`config.mk`:
```
export PLATFORM = asap7
export DESIGN_NAME = shape_reg_bank
export DESIGN_NICKNAME = d
export VERILOG_FILES = /design/src/rtl/shape_pkg.sv /design/src/rtl/shape_wr_ptr.sv /design/src/rtl/shape_reg_bank.sv
export SDC_FILE = /design/constraint.sdc
export NUM_CORES = 1
export LEC_CHECK = 0
export ABC_AREA = 1
export BUFFER_PORTS_ARGS = -buffer_cell BUFx4_ASAP7_75t_R
export CAP_MARGIN = 20
export CORE_MARGIN = 1.5
export CORE_UTILIZATION = 50
export CORNER = BC
export DETAILED_ROUTE_END_ITERATION = 10
export GPL_TIMING_DRIVEN = 0
export HOLD_SLACK_MARGIN = 2.0
export MAX_ROUTING_LAYER = M5
export PLACE_DENSITY = 0.75
export SLEW_MARGIN = 20
export SYNTH_ARGS = -nofsm -noshare
export SYNTH_HDL_FRONTEND = slang
export SYNTH_SLANG_ARGS = --single-unit
```
`constraint.sdc`:
```
# times in ps, capacitances in fF
create_clock -name clk -period 160 [get_ports clk]
set_clock_uncertainty 20 [all_clocks]
set_input_delay 16 -clock clk [delete_from_list [all_inputs] [get_ports clk]]
set_output_delay 16 -clock clk [all_outputs]
set_load 1 [all_outputs]
```
`src/rtl/shape_pkg.sv`:
```
`default_nettype none
// ============================================================================
// Module      : shape_pkg
// Description : Shared defaults and channel-slice helper for shape_reg_bank.
// Revision    : 1.0 - initial release
// ============================================================================
package shape_pkg;

    localparam int DEF_DATA_W = 16;
    localparam int DEF_NUM_CH = 4;

    // Low bit of channel k inside a flat bus of w-bit channels.
    function automatic int ch_lo(input int k, input int w);
        return k * w;
    endfunction

endpackage
`default_nettype wire

```
`src/rtl/shape_wr_ptr.sv`:
```
`default_nettype none
// ============================================================================
// Module      : shape_wr_ptr
// Description : Wrapping 0..NUM_CH-1 write pointer with clear and wrap pulse.
// Revision    : 1.0 - initial release
// ============================================================================
module shape_wr_ptr #(
    parameter int NUM_CH = 4,
    parameter int SEL_W  = $clog2(NUM_CH)
) (
    input  logic             clk,
    input  logic             rst,
    input  logic             i_inc,
    input  logic             i_clr,
    output logic [SEL_W-1:0] o_ptr,
    output logic             o_wrap
);

    localparam logic [SEL_W-1:0] C_LAST = SEL_W'(NUM_CH - 1);

    logic [SEL_W-1:0] r_ptr;

    // Combinational so the top can commit in the same edge as the wrap.
    assign o_wrap = i_inc && (r_ptr == C_LAST);
    assign o_ptr  = r_ptr;

    always_ff @(posedge clk) begin
        if (rst) begin
            r_ptr <= '0;
        end else if (i_clr || o_wrap) begin
            r_ptr <= '0;
        end else if (i_inc) begin
            r_ptr <= r_ptr + 1'b1;
        end
    end

endmodule
`default_nettype wire

```
`src/rtl/shape_reg_bank.sv`:
```
`default_nettype none
// ============================================================================
// Module      : shape_reg_bank
// Description : Double-buffered shape register bank; shadow writes, atomic
//               commit to the active bank driving v_flat.
// Revision    : 1.0 - initial release
// ============================================================================
module shape_reg_bank
    import shape_pkg::*;
#(
    parameter int DATA_W      = DEF_DATA_W,
    parameter int NUM_CH      = DEF_NUM_CH,
    parameter int SEL_W       = $clog2(NUM_CH),
    parameter int AUTO_COMMIT = 0
) (
    input  logic                     clk,
    input  logic                     reset,
    input  logic                     wr_en,
    input  logic [DATA_W-1:0]        data_in,
    input  logic [SEL_W-1:0]         sel,
    input  logic                     auto_inc,
    input  logic                     commit,
    output logic [NUM_CH*DATA_W-1:0] v_flat,
    output logic [SEL_W-1:0]         wr_ptr,
    output logic [NUM_CH-1:0]        loaded_mask,
    output logic                     frame_done,
    output logic                     sel_err
);

    localparam logic [SEL_W:0] C_NUM_CH = (SEL_W + 1)'(NUM_CH);

    logic [DATA_W-1:0] r_shadow [NUM_CH];
    logic [DATA_W-1:0] r_active [NUM_CH];
    logic [DATA_W-1:0] w_sh_nxt [NUM_CH];
    logic [NUM_CH-1:0] r_mask;
    logic [NUM_CH-1:0] w_hit;
    logic              r_frame_done;
    logic              r_sel_err;

    logic              w_auto_wr;
    logic              w_sel_ok;
    logic              w_man_wr;
    logic              w_sel_bad;
    logic              w_wrap;
    logic              w_commit;
    logic [SEL_W-1:0]  w_ptr;
    logic [SEL_W-1:0]  w_idx;

    assign w_auto_wr = wr_en && auto_inc;
    assign w_sel_ok  = ({1'b0, sel} < C_NUM_CH);
    assign w_man_wr  = wr_en && !auto_inc && w_sel_ok;
    assign w_sel_bad = wr_en && !auto_inc && !w_sel_ok;
    assign w_idx     = auto_inc ? w_ptr : sel;
    assign w_commit  = commit || ((AUTO_COMMIT != 0) && w_wrap);

    shape_wr_ptr #(
        .NUM_CH (NUM_CH),
        .SEL_W  (SEL_W)
    ) u_wr_ptr (
        .clk    (clk),
        .rst    (reset),
        .i_inc  (w_auto_wr),
        .i_clr  (w_commit),
        .o_ptr  (w_ptr),
        .o_wrap (w_wrap)
    );

    // Next-shadow values feed the active bank so a same-cycle write commits.
    for (genvar k = 0; k < NUM_CH; k++) begin : g_ch
        assign w_hit[k]    = (w_auto_wr || w_man_wr) && (w_idx == SEL_W'(k));
        assign w_sh_nxt[k] = w_hit[k] ? data_in : r_shadow[k];
        assign v_flat[ch_lo(k, DATA_W) +: DATA_W] = r_active[k];
    end

    always_ff @(posedge clk) begin
        if (reset) begin
            for (int k = 0; k < NUM_CH; k++) begin
                r_shadow[k] <= '0;
                r_active[k] <= '0;
            end
            r_mask       <= '0;
            r_frame_done <= 1'b0;
            r_sel_err    <= 1'b0;
        end else begin
            r_frame_done <= w_wrap;
            r_sel_err    <= w_sel_bad;
            for (int k = 0; k < NUM_CH; k++) begin
                r_shadow[k] <= w_sh_nxt[k];
            end
            if (w_commit) begin
                for (int k = 0; k < NUM_CH; k++) begin
                    r_active[k] <= w_sh_nxt[k];
                end
                r_mask <= '0;
            end else begin
                r_mask <= r_mask | w_hit;
            end
        end
    end

    assign wr_ptr      = w_ptr;
    assign loaded_mask = r_mask;
    assign frame_done  = r_frame_done;
    assign sel_err     = r_sel_err;

endmodule
`default_nettype wire

```
### Word-level counts from Yosys, hierarchy flattened

Memory sizes are Yosys's and may differ from the RTL's.
Cells that the tools add are included.

* memories: 2
* word-level logic and storage cells: 51
* output and inout bits: 72
* input port bits: 23
* register bits: 7
* RAM bits: 128

* equality and inequality tests: 4
* reductions and logical operators: 13
* add/subtract/negate cells: 1
* bitwise logic cells: 9
* muxes and demuxes: 19

Memory list
* r_active: depth 4, width 16, read ports 4, clocked after memory_dff 0, wr ports 4, RTL line shape_reg_bank.sv:33 `logic [DATA_W-1:0] r_active [NUM_CH];`
* r_shadow: depth 4, width 16, read ports 4, clocked after memory_dff 0, wr ports 4, RTL line shape_reg_bank.sv:32 `logic [DATA_W-1:0] r_shadow [NUM_CH];`

Operator list (count)
* 16-bit two-way mux: 12
* 1-bit OR: 8
* 1-bit logical AND: 7
* 2-bit == test, second input constant: 3
* 1-bit two-way mux: 6
* 4-bit OR: 1
* 2-bit OR reduction: 2
* 2-bit by 1-bit adder with 2-bit output, second input constant: 1
* 2-bit by 1-bit == test with 1-bit output, second input constant: 1
* 2-bit logical NOT: 1
* 1-bit logical OR: 2
* 2-bit two-way mux: 1
* 1-bit logical NOT: 1

### Longest topological paths before layout

Gate-level depths: netlist of the first run.

* word-level depth: 6
* gate-level depth with buffers: 9
* mapped depth without buffers: 6

### Hierarchy

From an unflattened synthesis of the first run, not the netlist that was laid out.

* cells, all modules: 699
* area total of the unflattened synthesis: 94.070 um^2

By module, submodules not included
* shape_reg_bank: cells an instance 686, sequential area each 38.783 um^2, times used 1, area an instance 92.291 um^2
* shape_wr_ptr: cells an instance 13, sequential area each 0.583 um^2, times used 1, area an instance 1.779 um^2

### Worst setup path before layout of the first run

Ideal clock, no wire load.

* kind: reg2reg
* start point: register u_wr_ptr.r_ptr[0], in the netlist u_wr_ptr.o_ptr[0]
* end point: memory r_active[1][10] (netlist name)
* arrival: 149.5 ps
* path buffers: 2
* clock period less this slack: 183.3 ps
* slack: -23.3 ps
* library setup time: 13.8 ps
* stages on the path, launching flop included: 9
* required time: 126.2 ps
* path through: DFFHQNx1 > INVx1 > NAND2x1 > AOI21x1 > BUFx6f > BUFx6f > NAND3x1 > NAND2x1 > OAI21x1

RTL lines
* start: declaration: RTL line shape_wr_ptr.sv:21 `logic [SEL_W-1:0] r_ptr;`
* start signal: assignment: RTL line shape_wr_ptr.sv:33 `r_ptr <= r_ptr + 1'b1;`
* end: declaration: RTL line shape_reg_bank.sv:33

==> summary.md, run 1 <==
| Metric | Value |
|---|---|
| Worst r2r src | `u_wr_ptr.o_ptr[1]$_SDFFE_PP0P_` |
| Hold path startpoint | `data_in[10]` |
| Slew headroom | `79.2%` |
| Count of TritonRoute iterations in the first routing pass | `6` |
| Total setup violations reported at the end of the flow | `135` |
| Worst Reg-to-Reg Cells | `7` |
| I/O pins | `95` |
| # port buffers | `92` |
| Count of endpoints failing hold in the final timing report | `0` |
| Number of buffers created by CTS | `17` |
| Final-layout fill cell count | `859` |
| Cell with the largest stage delay on the worst path | `DFFHQNx2_ASAP7_75t_R` |
| Failing checks | `negative setup slack` |
| Number of routed nets with antenna violations | `0` |
| Fraction of synthesized cell area taken by the top area cell type | `41.7%` |
| Max-slew violation count | `0` |
| Highest clock rate | `5.25 GHz` |
| Static power due to leakage | `90.4 nW` |
| Final hold slack | `4.60 ps` |
| Crit Path Class | `flip-flop to flip-flop` |
| Total number of placement rows | `50` |
| Max Root-Sink Buffers | `2` |
| Final Critical Period | `190 ps` |
| CTS root buffer | `BUFx4_ASAP7_75t_R` |
| TritonCTS clock tree | `done` |
| Most common cell after layout, fill and taps aside | `DFFHQNx1_ASAP7_75t_R` |
| Largest net degree at the start of global routing | `17` |
| Net count, final | `990` |
| Crit-path cells | `NAND2x2 > OAI21x1 > BUFx6f > BUFx12f > OAI21x1 > NAND2x1 > OAI21x1` |
| Status | `finished with violations` |
| Initial Util | `51.0%` |
| CP max stage delay | `47 ps` |
| Number of warnings issued by yosys | `1` |
| Post-Syn Area | `94.5 um^2` |
| Global route total overflow | `0` |
| Diodes inserted | `0` |
| Part of the Yosys area used for sequential elements | `41.7%` |
| Number of remaining DRC errors | `0` |
| Die H | `16.7 um` |
| Power Dens Cells | `26,500 nW/um^2` |
| CP Buf/Inv Count | `2` |
| Net count after synthesis | `718` |
| M4 Resource Use GR | `2.49%` |
| Total power | `3.45 mW` |
| Grt peak-use layer | `M2` |
| Required arrival time at the worst endpoint | `188 ps` |
| Smallest setup slack after layout | `-30.5 ps` |
| Gr usage total | `11.6%` |
| Clock edge transition at the registers on the reported setup and hold paths | `12 ps` |
| Placer Congestion | `0.593` |
| Tightest Pin Transition | `66.7 ps` |
| Distinct cell type count of the synthesized netlist | `21` |
| Post-synthesis average cell area | `0.136 um^2` |
| Total wirelength of the detailed-routed design | `2.08 mm` |
| Cell mode on critical path | `OAI21x1_ASAP7_75t_R` |
| Drt wl/cell | `1.93 um` |
| Detailed-placement wirelength estimate | `1.44 mm` |
| Sinks on the clock net | `135` |
| Detail-routed via count per cell | `6.19` |
| Latest clock arrival within the worst-skew pair | `61 ps` |
| M2 layer usage reported by global route | `19.4%` |
| Placement-stage worst setup slack | `-33.8 ps` |
| Min-Delay Path Depth | `6` |
| Critical path's top delay family | `flip-flops` |
| Leading post-synthesis cells by cell area | `DFFHQNx1_ASAP7_75t_R, OAI21x1_ASAP7_75t_R, NAND2x1_ASAP7_75t_R` |
| First-pass GRT wire length | `3.19 mm` |
| DR vias | `6,684` |
| Most area-hungry cell type in the Yosys netlist | `DFFHQNx1_ASAP7_75t_R` |
| Area added between synthesis and finish | `38.0%` |
| Share of the cycle needed by the critical path after routing | `119%` |
| Vias in the first global route | `6,371` |
| DIE AREA | `280 um^2` |
| Sink of the worst hold path | `r_active[2][10]$_SDFFCE_PN0P_` |
| Worst reg2reg path endpoint | `r_active[3][14]$_SDFFCE_PN0P_` |
| Setup slack of the most critical reg-to-reg path | `-30 ps` |
| Path class of the lowest-slack min-delay path | `primary input to flip-flop` |
| Nature of the critical path endpoint | `flip-flop` |
| Arrival @ worst endpoint | `218 ps` |
| Crit path launch type | `flip-flop` |
| Number of maximum-capacitance constraint violations | `0` |
| Post-synthesis sequential element count | `135` |
| Largest fanout on the critical path | `10` |
| Core region area | `185 um^2` |
| RSZ-0062 raised after global routing | `yes` |
| Highest-count cells in the layout ignoring fill and taps | `DFFHQNx1_ASAP7_75t_R, OAI21x1_ASAP7_75t_R, NAND2x1_ASAP7_75t_R, BUFx3_ASAP7_75t_R, INVx1_ASAP7_75t_R` |
| Share of final-layout standard cells stronger than drive strength 1 | `38.7%` |
| Post-layout util | `70.4%` |
| Initial drt markers | `80` |
| Max IR drop VDD | `11.0 mV` |
| Horizontal die dimension | `16.7 um` |
| M3 Usage GRT | `18.8%` |
| Synthesized instance count | `695` |
| Number of levels the H-tree was split into | `4` |
worst max path at each step:
| stage | cells after the start | endpoint | slack, ps | startpoint |
|---|---|---|---|---|
| floorplan | 8 | r_active[3][2]$_SDFFCE_PN0P_ | -17 | u_wr_ptr.o_ptr[0]$_SDFFE_PP0P_ |
| global route | 8 | r_active[3][9]$_SDFFCE_PN0P_ | -37 | u_wr_ptr.o_ptr[0]$_SDFFE_PP0P_ |
| CTS | 7 | r_active[3][7]$_SDFFCE_PN0P_ | -27 | u_wr_ptr.o_ptr[1]$_SDFFE_PP0P_ |
| finish | 7 | r_active[3][14]$_SDFFCE_PN0P_ | -30 | u_wr_ptr.o_ptr[1]$_SDFFE_PP0P_ |
| detailed placement | 7 | r_shadow[0][8]$_SDFF_PP0_ | -34 | u_wr_ptr.o_ptr[0]$_SDFFE_PP0P_ |
| global placement | 7 | r_shadow[0][7]$_SDFF_PP0_ | -30 | u_wr_ptr.o_ptr[0]$_SDFFE_PP0P_ |
routing by layer:
metal	routed length, um	share of wire [%]	up-vias
M7	0	0	-
M6	0	0	0
M5	57	2.7	0
M4	135	6.5	70
M3	1080	52	273
M2	808	39	3646
M1	-	-	2695
timing repair:
item | in CTS | in global routing
endpoints found under the setup margin | 202 | 203
pin swaps | 19 | 17
cloned | 3 | 0
hold buffers | 43 | 0
gates resized for setup | 95 | 39
hold endpoints to repair | 131 | 0
setup buffers | 71 | 44
Yosys cell counts:
| cell | n |
|---|---|
| AND2x2_ASAP7_75t_R | 4 |
| AND3x1_ASAP7_75t_R | 2 |
| AO21x1_ASAP7_75t_R | 5 |
| AOI21x1_ASAP7_75t_R | 3 |
| BUFx12f_ASAP7_75t_R | 6 |
| BUFx2_ASAP7_75t_R | 25 |
| BUFx3_ASAP7_75t_R | 4 |
| BUFx4f_ASAP7_75t_R | 4 |
| BUFx6f_ASAP7_75t_R | 12 |
| DFFHQNx1_ASAP7_75t_R | 135 |
| INVx1_ASAP7_75t_R | 92 |
| INVx3_ASAP7_75t_R | 1 |
| NAND2x1_ASAP7_75t_R | 133 |
| NAND2x2_ASAP7_75t_R | 1 |
| NAND3x1_ASAP7_75t_R | 64 |
| NOR2x1_ASAP7_75t_R | 68 |
| NOR2x2_ASAP7_75t_R | 1 |
| OA21x2_ASAP7_75t_R | 2 |
| OAI21x1_ASAP7_75t_R | 131 |
| OR3x1_ASAP7_75t_R | 1 |
| TIELOx1_ASAP7_75t_R | 1 |
report_power, final:
| part | internal, mW | switching (mW) | leakage, nW | total [mW] |
|---|---|---|---|---|
| clock | 0.881 | 0.517 | 4.98 | 1.40 |
| sequential | 1.37 | 0.0283 | 22.2 | 1.40 |
| combinational | 0.293 | 0.367 | 63.2 | 0.660 |
registers in the layout, indices dropped and copies added (netlist names):
register and count:
u_wr_ptr.o_ptr 2, frame_done 1, r_active 64, loaded_mask 4, r_shadow 64
stage by stage:
| step | cell area [um^2] | setup TNS (ps) | cells |
|---|---|---|---|
| 5_1_grt | 130 | -4464 | 1079 |
| 6_report | 130 | -3359 | 1079 |
| 4_1_cts | 125 | -3048 | 1035 |
| 3_5_place_dp | 107 | -3661 | 887 |
| 3_3_place_gp | 107 | -3381 | 887 |
| 2_1_floorplan | 94.9 | -2046 | 695 |
cell type report:
class / instances / area [um^2] / share of cell area (%)
plain buffers: 51 / 6.95 / 5.33
clock buffers: 26 / 5.04 / 3.87
clock inverters: 5 / 0.365 / 0.279
inverters: 93 / 4.36 / 3.34
multi-input cells: 415 / 46.6 / 35.7
flip-flops and latches: 135 / 39.4 / 30.2
well taps: 100 / 2.92 / 2.24
tie cells: 1 / 0.0437 / 0.0335
repair buffers: 253 / 24.8 / 19.0
kinds of logic (layout without fill, tap and decap cells):
family,Yosys count,in the layout,share of synthesized area [%]
buffers and inverters,144,428,10.6
flip-flops,135,135,41.7
AO/OA/AOI/OAI,141,141,17.2
AND/OR/NAND/NOR,274,274,30.4
other,1,1,0.0463
worst min-delay path: cells and delay by family:
family,cells,cell delay [ps]
AO/OA/AOI/OAI,1,7
buffers and inverters,3,50
AND/OR/NAND/NOR,2,22
Note: power is estimated with default switching activity, not from simulation.
==> run 2: changes to the inputs <==
- CORE_ASPECT_RATIO: default -> 0.6
==> run 2 against run 1 <==
- the run still ends with negative setup slack unresolved
- utilization up 0.54 points
- sequential power about the same
- largest cell class unchanged
- first-iteration DRC count is 35% higher
- register-to-register slack is essentially flat
- combinational power is 0.8% lower
- final cell count down 3.5%
- cell area is 1.1% lower
- clock-buffer cell count down 1
- global-route usage is 0.22 points higher
- sequential share of layout area is 0.34 points higher
==> summary.md, run 2 (synthesized netlist as in run 1, its figures left out) <==
| Metric | Value |
|---|---|
| CP Buf/Inv Count | `2` |
| Die H | `13.6 um` |
| Placement-stage worst setup slack | `-34.9 ps` |
| Failing checks | `negative setup slack` |
| Smallest setup slack after layout | `-31.8 ps` |
| Path class of the lowest-slack min-delay path | `primary input to flip-flop` |
| Max IR drop VDD | `9.95 mV` |
| Status | `finished with violations` |
| Number of maximum-capacitance constraint violations | `0` |
| Largest fanout on the critical path | `6` |
| Arrival @ worst endpoint | `221 ps` |
| Cell mode on critical path | `OAI21x1_ASAP7_75t_R` |
| Crit-path cells | `NAND2x2 > OAI21x1 > BUFx6f > BUFx3 > NAND3x1 > NAND2x1 > OAI21x1` |
| Vias in the first global route | `6,238` |
| Number of buffers created by CTS | `17` |
| Global route total overflow | `0` |
| End point of the critical path | `r_active[0][10]$_SDFFCE_PN0P_` |
| DR vias | `6,760` |
| Required arrival time at the worst endpoint | `190 ps` |
| Initial Util | `52.0%` |
| Number of remaining DRC errors | `0` |
| Placed instance count | `863` |
| Total number of placement rows | `38` |
| Worst Reg-to-Reg Cells | `7` |
| CP Depth | `7` |
| Total power | `3.51 mW` |
| Highest-count cells in the layout ignoring fill and taps | `DFFHQNx1_ASAP7_75t_R, OAI21x1_ASAP7_75t_R, NAND2x1_ASAP7_75t_R, BUFx3_ASAP7_75t_R, INVx1_ASAP7_75t_R` |
| Largest net degree at the start of global routing | `17` |
| Detailed-placement wirelength estimate | `1.49 mm` |
| Worst reg2reg path endpoint | `r_active[0][10]$_SDFFCE_PN0P_` |
| Share of the cycle needed by the critical path after routing | `120%` |
| Gr usage total | `11.8%` |
| Combinational share of power | `18.7%` |
| Horizontal die dimension | `20.7 um` |
| Placer Congestion | `0.599` |
| Number of routed nets with antenna violations | `0` |
| Final Critical Period | `192 ps` |
| CP max stage delay | `51 ps` |
| M4 wire len | `176 um` |
| Max Root-Sink Buffers | `2` |
| Min-Delay Path Depth | `6` |
| Slew headroom | `74.2%` |
| Setup_tns | `-3487 ps` |
| DIE AREA | `283 um^2` |
| Crit Path Class | `flip-flop to flip-flop` |
| Tightest Pin Transition | `82.4 ps` |
| Area after detailed placement | `106 um^2` |
| Drt wl/cell | `2.07 um` |
| Share of final-layout standard cells stronger than drive strength 1 | `38.2%` |
| Switching Fraction | `27.1%` |
| Highest clock rate | `5.21 GHz` |
| Clock edge transition at the registers on the reported setup and hold paths | `12 ps` |
| Count of endpoints failing hold in the final timing report | `0` |
| Setup crit start | `u_wr_ptr.o_ptr[1]$_SDFFE_PP0P_` |
| Diodes inserted | `0` |
| Sinks on the clock net | `135` |
| Static power due to leakage | `89.6 nW` |
| RSZ-0062 raised after global routing | `yes` |
| I/O pins | `95` |
| Number of levels the H-tree was split into | `4` |
| M3 Wirelength | `1.01 mm` |
| Clock Power Share | `41.6%` |
| Critical path's top delay family | `flip-flops` |
| Count of TritonRoute iterations in the first routing pass | `4` |
| # port buffers | `92` |
| Total setup violations reported at the end of the flow | `144` |
| Post-layout util | `71.0%` |
| Design Area, Final | `129 um^2` |
| Core region area | `182 um^2` |
| Cell with the largest stage delay on the worst path | `DFFHQNx2_ASAP7_75t_R` |
| Wire length on M2 | `885 um` |
| Detail-routed via count per cell | `6.49` |
| Final hold slack | `4.30 ps` |
| Setup slack of the most critical reg-to-reg path | `-32 ps` |
| Power Dens Cells | `27,200 nW/um^2` |
| Worst r2r src | `u_wr_ptr.o_ptr[1]$_SDFFE_PP0P_` |
| CTS root buffer | `BUFx4_ASAP7_75t_R` |
| Net count, final | `975` |
| Initial drt markers | `108` |
| Sequential cell fraction of total power | `39.8%` |
| Crit path launch type | `flip-flop` |
| Power spent charging and discharging nets | `0.951 mW` |
| Area added between synthesis and finish | `36.5%` |
| First-pass GRT wire length | `3.20 mm` |
| Max-slew violation count | `0` |
| Non-filler cells in the finished layout | `1,041` |
| Nature of the critical path endpoint | `flip-flop` |
| Pint | `2.56 mW` |
| TritonCTS clock tree | `done` |
| Total wirelength of the detailed-routed design | `2.16 mm` |
| Most common cell after layout, fill and taps aside | `DFFHQNx1_ASAP7_75t_R` |
| Latest clock arrival within the worst-skew pair | `62 ps` |
run 2: cell count changes in the layout (fill, tap and decap cells not counted), sizes merged:
cell	previous run	this run
BUF	330	314
INV	98	100
run 2: final cells by class:
type	count	area (um^2)
buffer	51	6.47
inverter	93	4.36
tie	1	0.0437
tap	76	2.22
multi-input combinational	415	47.0
fill	802	52.7
timing repair buffer	238	23.9
clock inverter	7	0.612
clock buffer	25	5.04
sequential	135	39.4
run 2: how the worst min path moves through the flow:
stage	from	to	slack (ps)
after floorplan	reset	frame_done$_SDFF_PP0_	3
after global placement	reset	frame_done$_SDFF_PP0_	22
after detailed placement	reset	frame_done$_SDFF_PP0_	23
after CTS	data_in[4]	r_active[0][4]$_SDFFCE_PN0P_	2
after global routing	data_in[2]	r_shadow[0][2]$_SDFF_PP0_	3
final	data_in[6]	r_active[0][6]$_SDFFCE_PN0P_	4
run 2: worst min-delay path: stages:
cell and delay, ps:
BUFx2_ASAP7_75t_R 10, BUFx4_ASAP7_75t_R 17, INVx1_ASAP7_75t_R 25, NAND3x2_ASAP7_75t_R 10
NAND2x2_ASAP7_75t_R 8, OAI21x1_ASAP7_75t_R 7
run 2: power by group through the flow:
| stage | Clock, mW | Sequential (mW) | Combinational (mW) |
|---|---|---|---|
| 6_report | 1.46 | 1.39 | 0.655 |
| 3_5_place_dp | 0 | 1.43 | 0.520 |
| 2_1_floorplan | 0 | 1.43 | 0.400 |
| 4_1_cts | 1.46 | 1.39 | 0.611 |
| 5_1_grt | 1.51 | 1.40 | 0.680 |
| 3_3_place_gp | 0 | 1.43 | 0.513 |
run 2: repair_timing:
item | CTS | global route
pin swaps | 7 | 13
endpoints found under the hold margin | 131 | 0
cloned | 2 | 2
endpoints found under the setup margin | 203 | 203
setup buffers | 64 | 36
hold buffers | 42 | 0
gates resized for setup | 94 | 46
run 2: metal layers:
metal	global-route usage, %	share of wire, %
M3	17.3	47
M5	2.75	3.9
M7	-	0
M2	21.3	41
M6	-	0
M4	3.03	8.2
==> run 3: changes to the inputs <==
- REMOVE_ABC_BUFFERS: default -> 1
==> run 3 against run 2 <==
- the flow still finishes with violations (negative setup slack)
- global-route usage is 1.1 points higher
- combinational power is 29% higher
- die area stayed put
- first-iteration DRC count decreased by 31%
- utilization is 9.2 points higher
- worst hold slack about the same
- clock-buffer cell count up 1
- maximum frequency is 10% lower
- clock power grew 7%
- sequential power barely moved
- power is 8.3% higher
- largest cell class unchanged
==> summary.md, run 3 (synthesized netlist as in run 1, its figures left out) <==
| Metric | Value |
|---|---|
| Largest net degree at the start of global routing | `65` |
| Path class of the lowest-slack min-delay path | `primary input to flip-flop` |
| Placement-stage worst setup slack | `-120 ps` |
| Arrival @ worst endpoint | `241 ps` |
| Count of TritonRoute iterations in the first routing pass | `4` |
| Initial drt markers | `74` |
| Number of remaining DRC errors | `0` |
| Most common cell after layout, fill and taps aside | `DFFHQNx1_ASAP7_75t_R` |
| Initial Util | `52.0%` |
| Max IR drop VDD | `9.83 mV` |
| Clock edge transition at the registers on the reported setup and hold paths | `12 ps` |
| Final Critical Period | `214 ps` |
| Largest fanout on the critical path | `8` |
| Design Area, Final | `146 um^2` |
| Number of routed nets with antenna violations | `0` |
| Smallest setup slack after layout | `-53.9 ps` |
| # port buffers | `93` |
| Power Dens Cells | `26,100 nW/um^2` |
| Total wirelength of the detailed-routed design | `2.30 mm` |
| Number of maximum-capacitance constraint violations | `0` |
| Drt wl/cell | `2.14 um` |
| Total number of placement rows | `38` |
| Number of levels the H-tree was split into | `4` |
| Share of the cycle needed by the critical path after routing | `134%` |
| Crit Path Class | `flip-flop to flip-flop` |
| Required arrival time at the worst endpoint | `187 ps` |
| Setup_tns | `-5859 ps` |
| RSZ-0062 raised after global routing | `yes` |
| CTS root buffer | `BUFx4_ASAP7_75t_R` |
| Max Root-Sink Buffers | `2` |
| DR vias | `6,983` |
| Static power due to leakage | `109 nW` |
| Core region area | `182 um^2` |
| Net count, final | `1,005` |
| Area after detailed placement | `107 um^2` |
| Highest-count cells in the layout ignoring fill and taps | `DFFHQNx1_ASAP7_75t_R, OAI21x1_ASAP7_75t_R, BUFx3_ASAP7_75t_R, NAND2x1_ASAP7_75t_R, NOR2x1_ASAP7_75t_R` |
| Share of final-layout standard cells stronger than drive strength 1 | `48.0%` |
| Global route total overflow | `0` |
| Status | `finished with violations` |
| Placer Congestion | `0.554` |
| First-pass GRT wire length | `3.52 mm` |
| Latest clock arrival within the worst-skew pair | `62 ps` |
| Tightest Pin Transition | `183 ps` |
| Total setup violations reported at the end of the flow | `137` |
| Gr usage total | `13.0%` |
| Highest clock rate | `4.68 GHz` |
| Crit path launch type | `flip-flop` |
| Horizontal die dimension | `20.7 um` |
| Slew headroom | `42.9%` |
| Failing checks | `negative setup slack` |
| Max-slew violation count | `0` |
| Detailed-placement wirelength estimate | `1.28 mm` |
| Detail-routed via count per cell | `6.52` |
| Die H | `13.6 um` |
| Post-layout util | `80.2%` |
| Nature of the critical path endpoint | `flip-flop` |
| Area added between synthesis and finish | `54.2%` |
| TritonCTS clock tree | `done` |
| Vias in the first global route | `6,736` |
| Sinks on the clock net | `135` |
| Diodes inserted | `0` |
| I/O pins | `95` |
| Count of endpoints failing hold in the final timing report | `0` |
| DIE AREA | `283 um^2` |
| Total power | `3.80 mW` |
| Number of buffers created by CTS | `17` |
-- run 3: cell types whose count changed in the layout (fill, tap and decap cells not counted), sizes merged --
cell,before,now
INV,100,99
BUF,314,345
-- run 3: timing repair --
action	CTS	global route
gates cloned	10	0
pin swaps	98	69
hold endpoints to repair	133	2
hold buffers	45	2
setup buffers	96	51
endpoints found under the setup margin	204	204
-- run 3: final timing paths --
kind / startpoint / endpoint / slack [ps] / cells after the start
worst min register to register: r_shadow[1][8]$_SDFF_PP0_ / r_active[1][8]$_SDFFCE_PN0P_ / 24 / 3
worst max-delay path: u_wr_ptr.o_ptr[1]$_SDFFE_PP0P_ / r_shadow[3][2]$_SDFF_PP0_ / -54 / 9
worst max register to register: u_wr_ptr.o_ptr[1]$_SDFFE_PP0P_ / r_shadow[3][2]$_SDFF_PP0_ / -54 / 9
worst min-delay path: data_in[5] / r_active[2][5]$_SDFFCE_PN0P_ / 4 / 6
-- run 3: cell type report --
cell class	count	area, um^2
Clock buffer	26	5.61
Clock inverter	6	0.496
Fill cell	642	36.0
Inverter	93	4.61
Multi-Input combinational cell	415	53.1
Sequential cell	135	39.4
Tap cell	76	2.22
Tie cell	1	0.0437
Timing Repair Buffer	319	40.2
-- run 3: per-layer routing --
| layer | GRT usage [%] | up-vias | wire length, um |
|---|---|---|---|
| M1 | - | 2696 | - |
| M2 | 21.5 | 3885 | 852 |
| M6 | - | 0 | 0 |
| M5 | 2.70 | 0 | 65 |
| M7 | - | - | 0 |
| M4 | 3.19 | 63 | 204 |
| M3 | 20.8 | 339 | 1170 |
-- run 3: critical path: stages, from the launching register on --
cell and delay (ps):
DFFHQNx2_ASAP7_75t_R 49, NAND2x2_ASAP7_75t_R 11, OAI21x1_ASAP7_75t_R 12, BUFx12_ASAP7_75t_R 21, BUFx12f_ASAP7_75t_R 14, BUFx16f_ASAP7_75t_R 15
BUFx12f_ASAP7_75t_R 15, OAI21x1_ASAP7_75t_R 12, NAND2x1_ASAP7_75t_R 11, NOR2x1_ASAP7_75t_R 9
-- run 3: power by group --
group	switching [mW]	internal, mW
sequential	0.0302	1.37
combinational	0.437	0.405
clock	0.558	1.00
-- run 3: metrics by stage --
stage	instances	hold slack (ps)
final	1071	4.26
after global routing	1071	3.03
after CTS	1024	2.67
after detailed placement	841	26.3
after global placement	813	26.2
after floorplan	644	-7.60
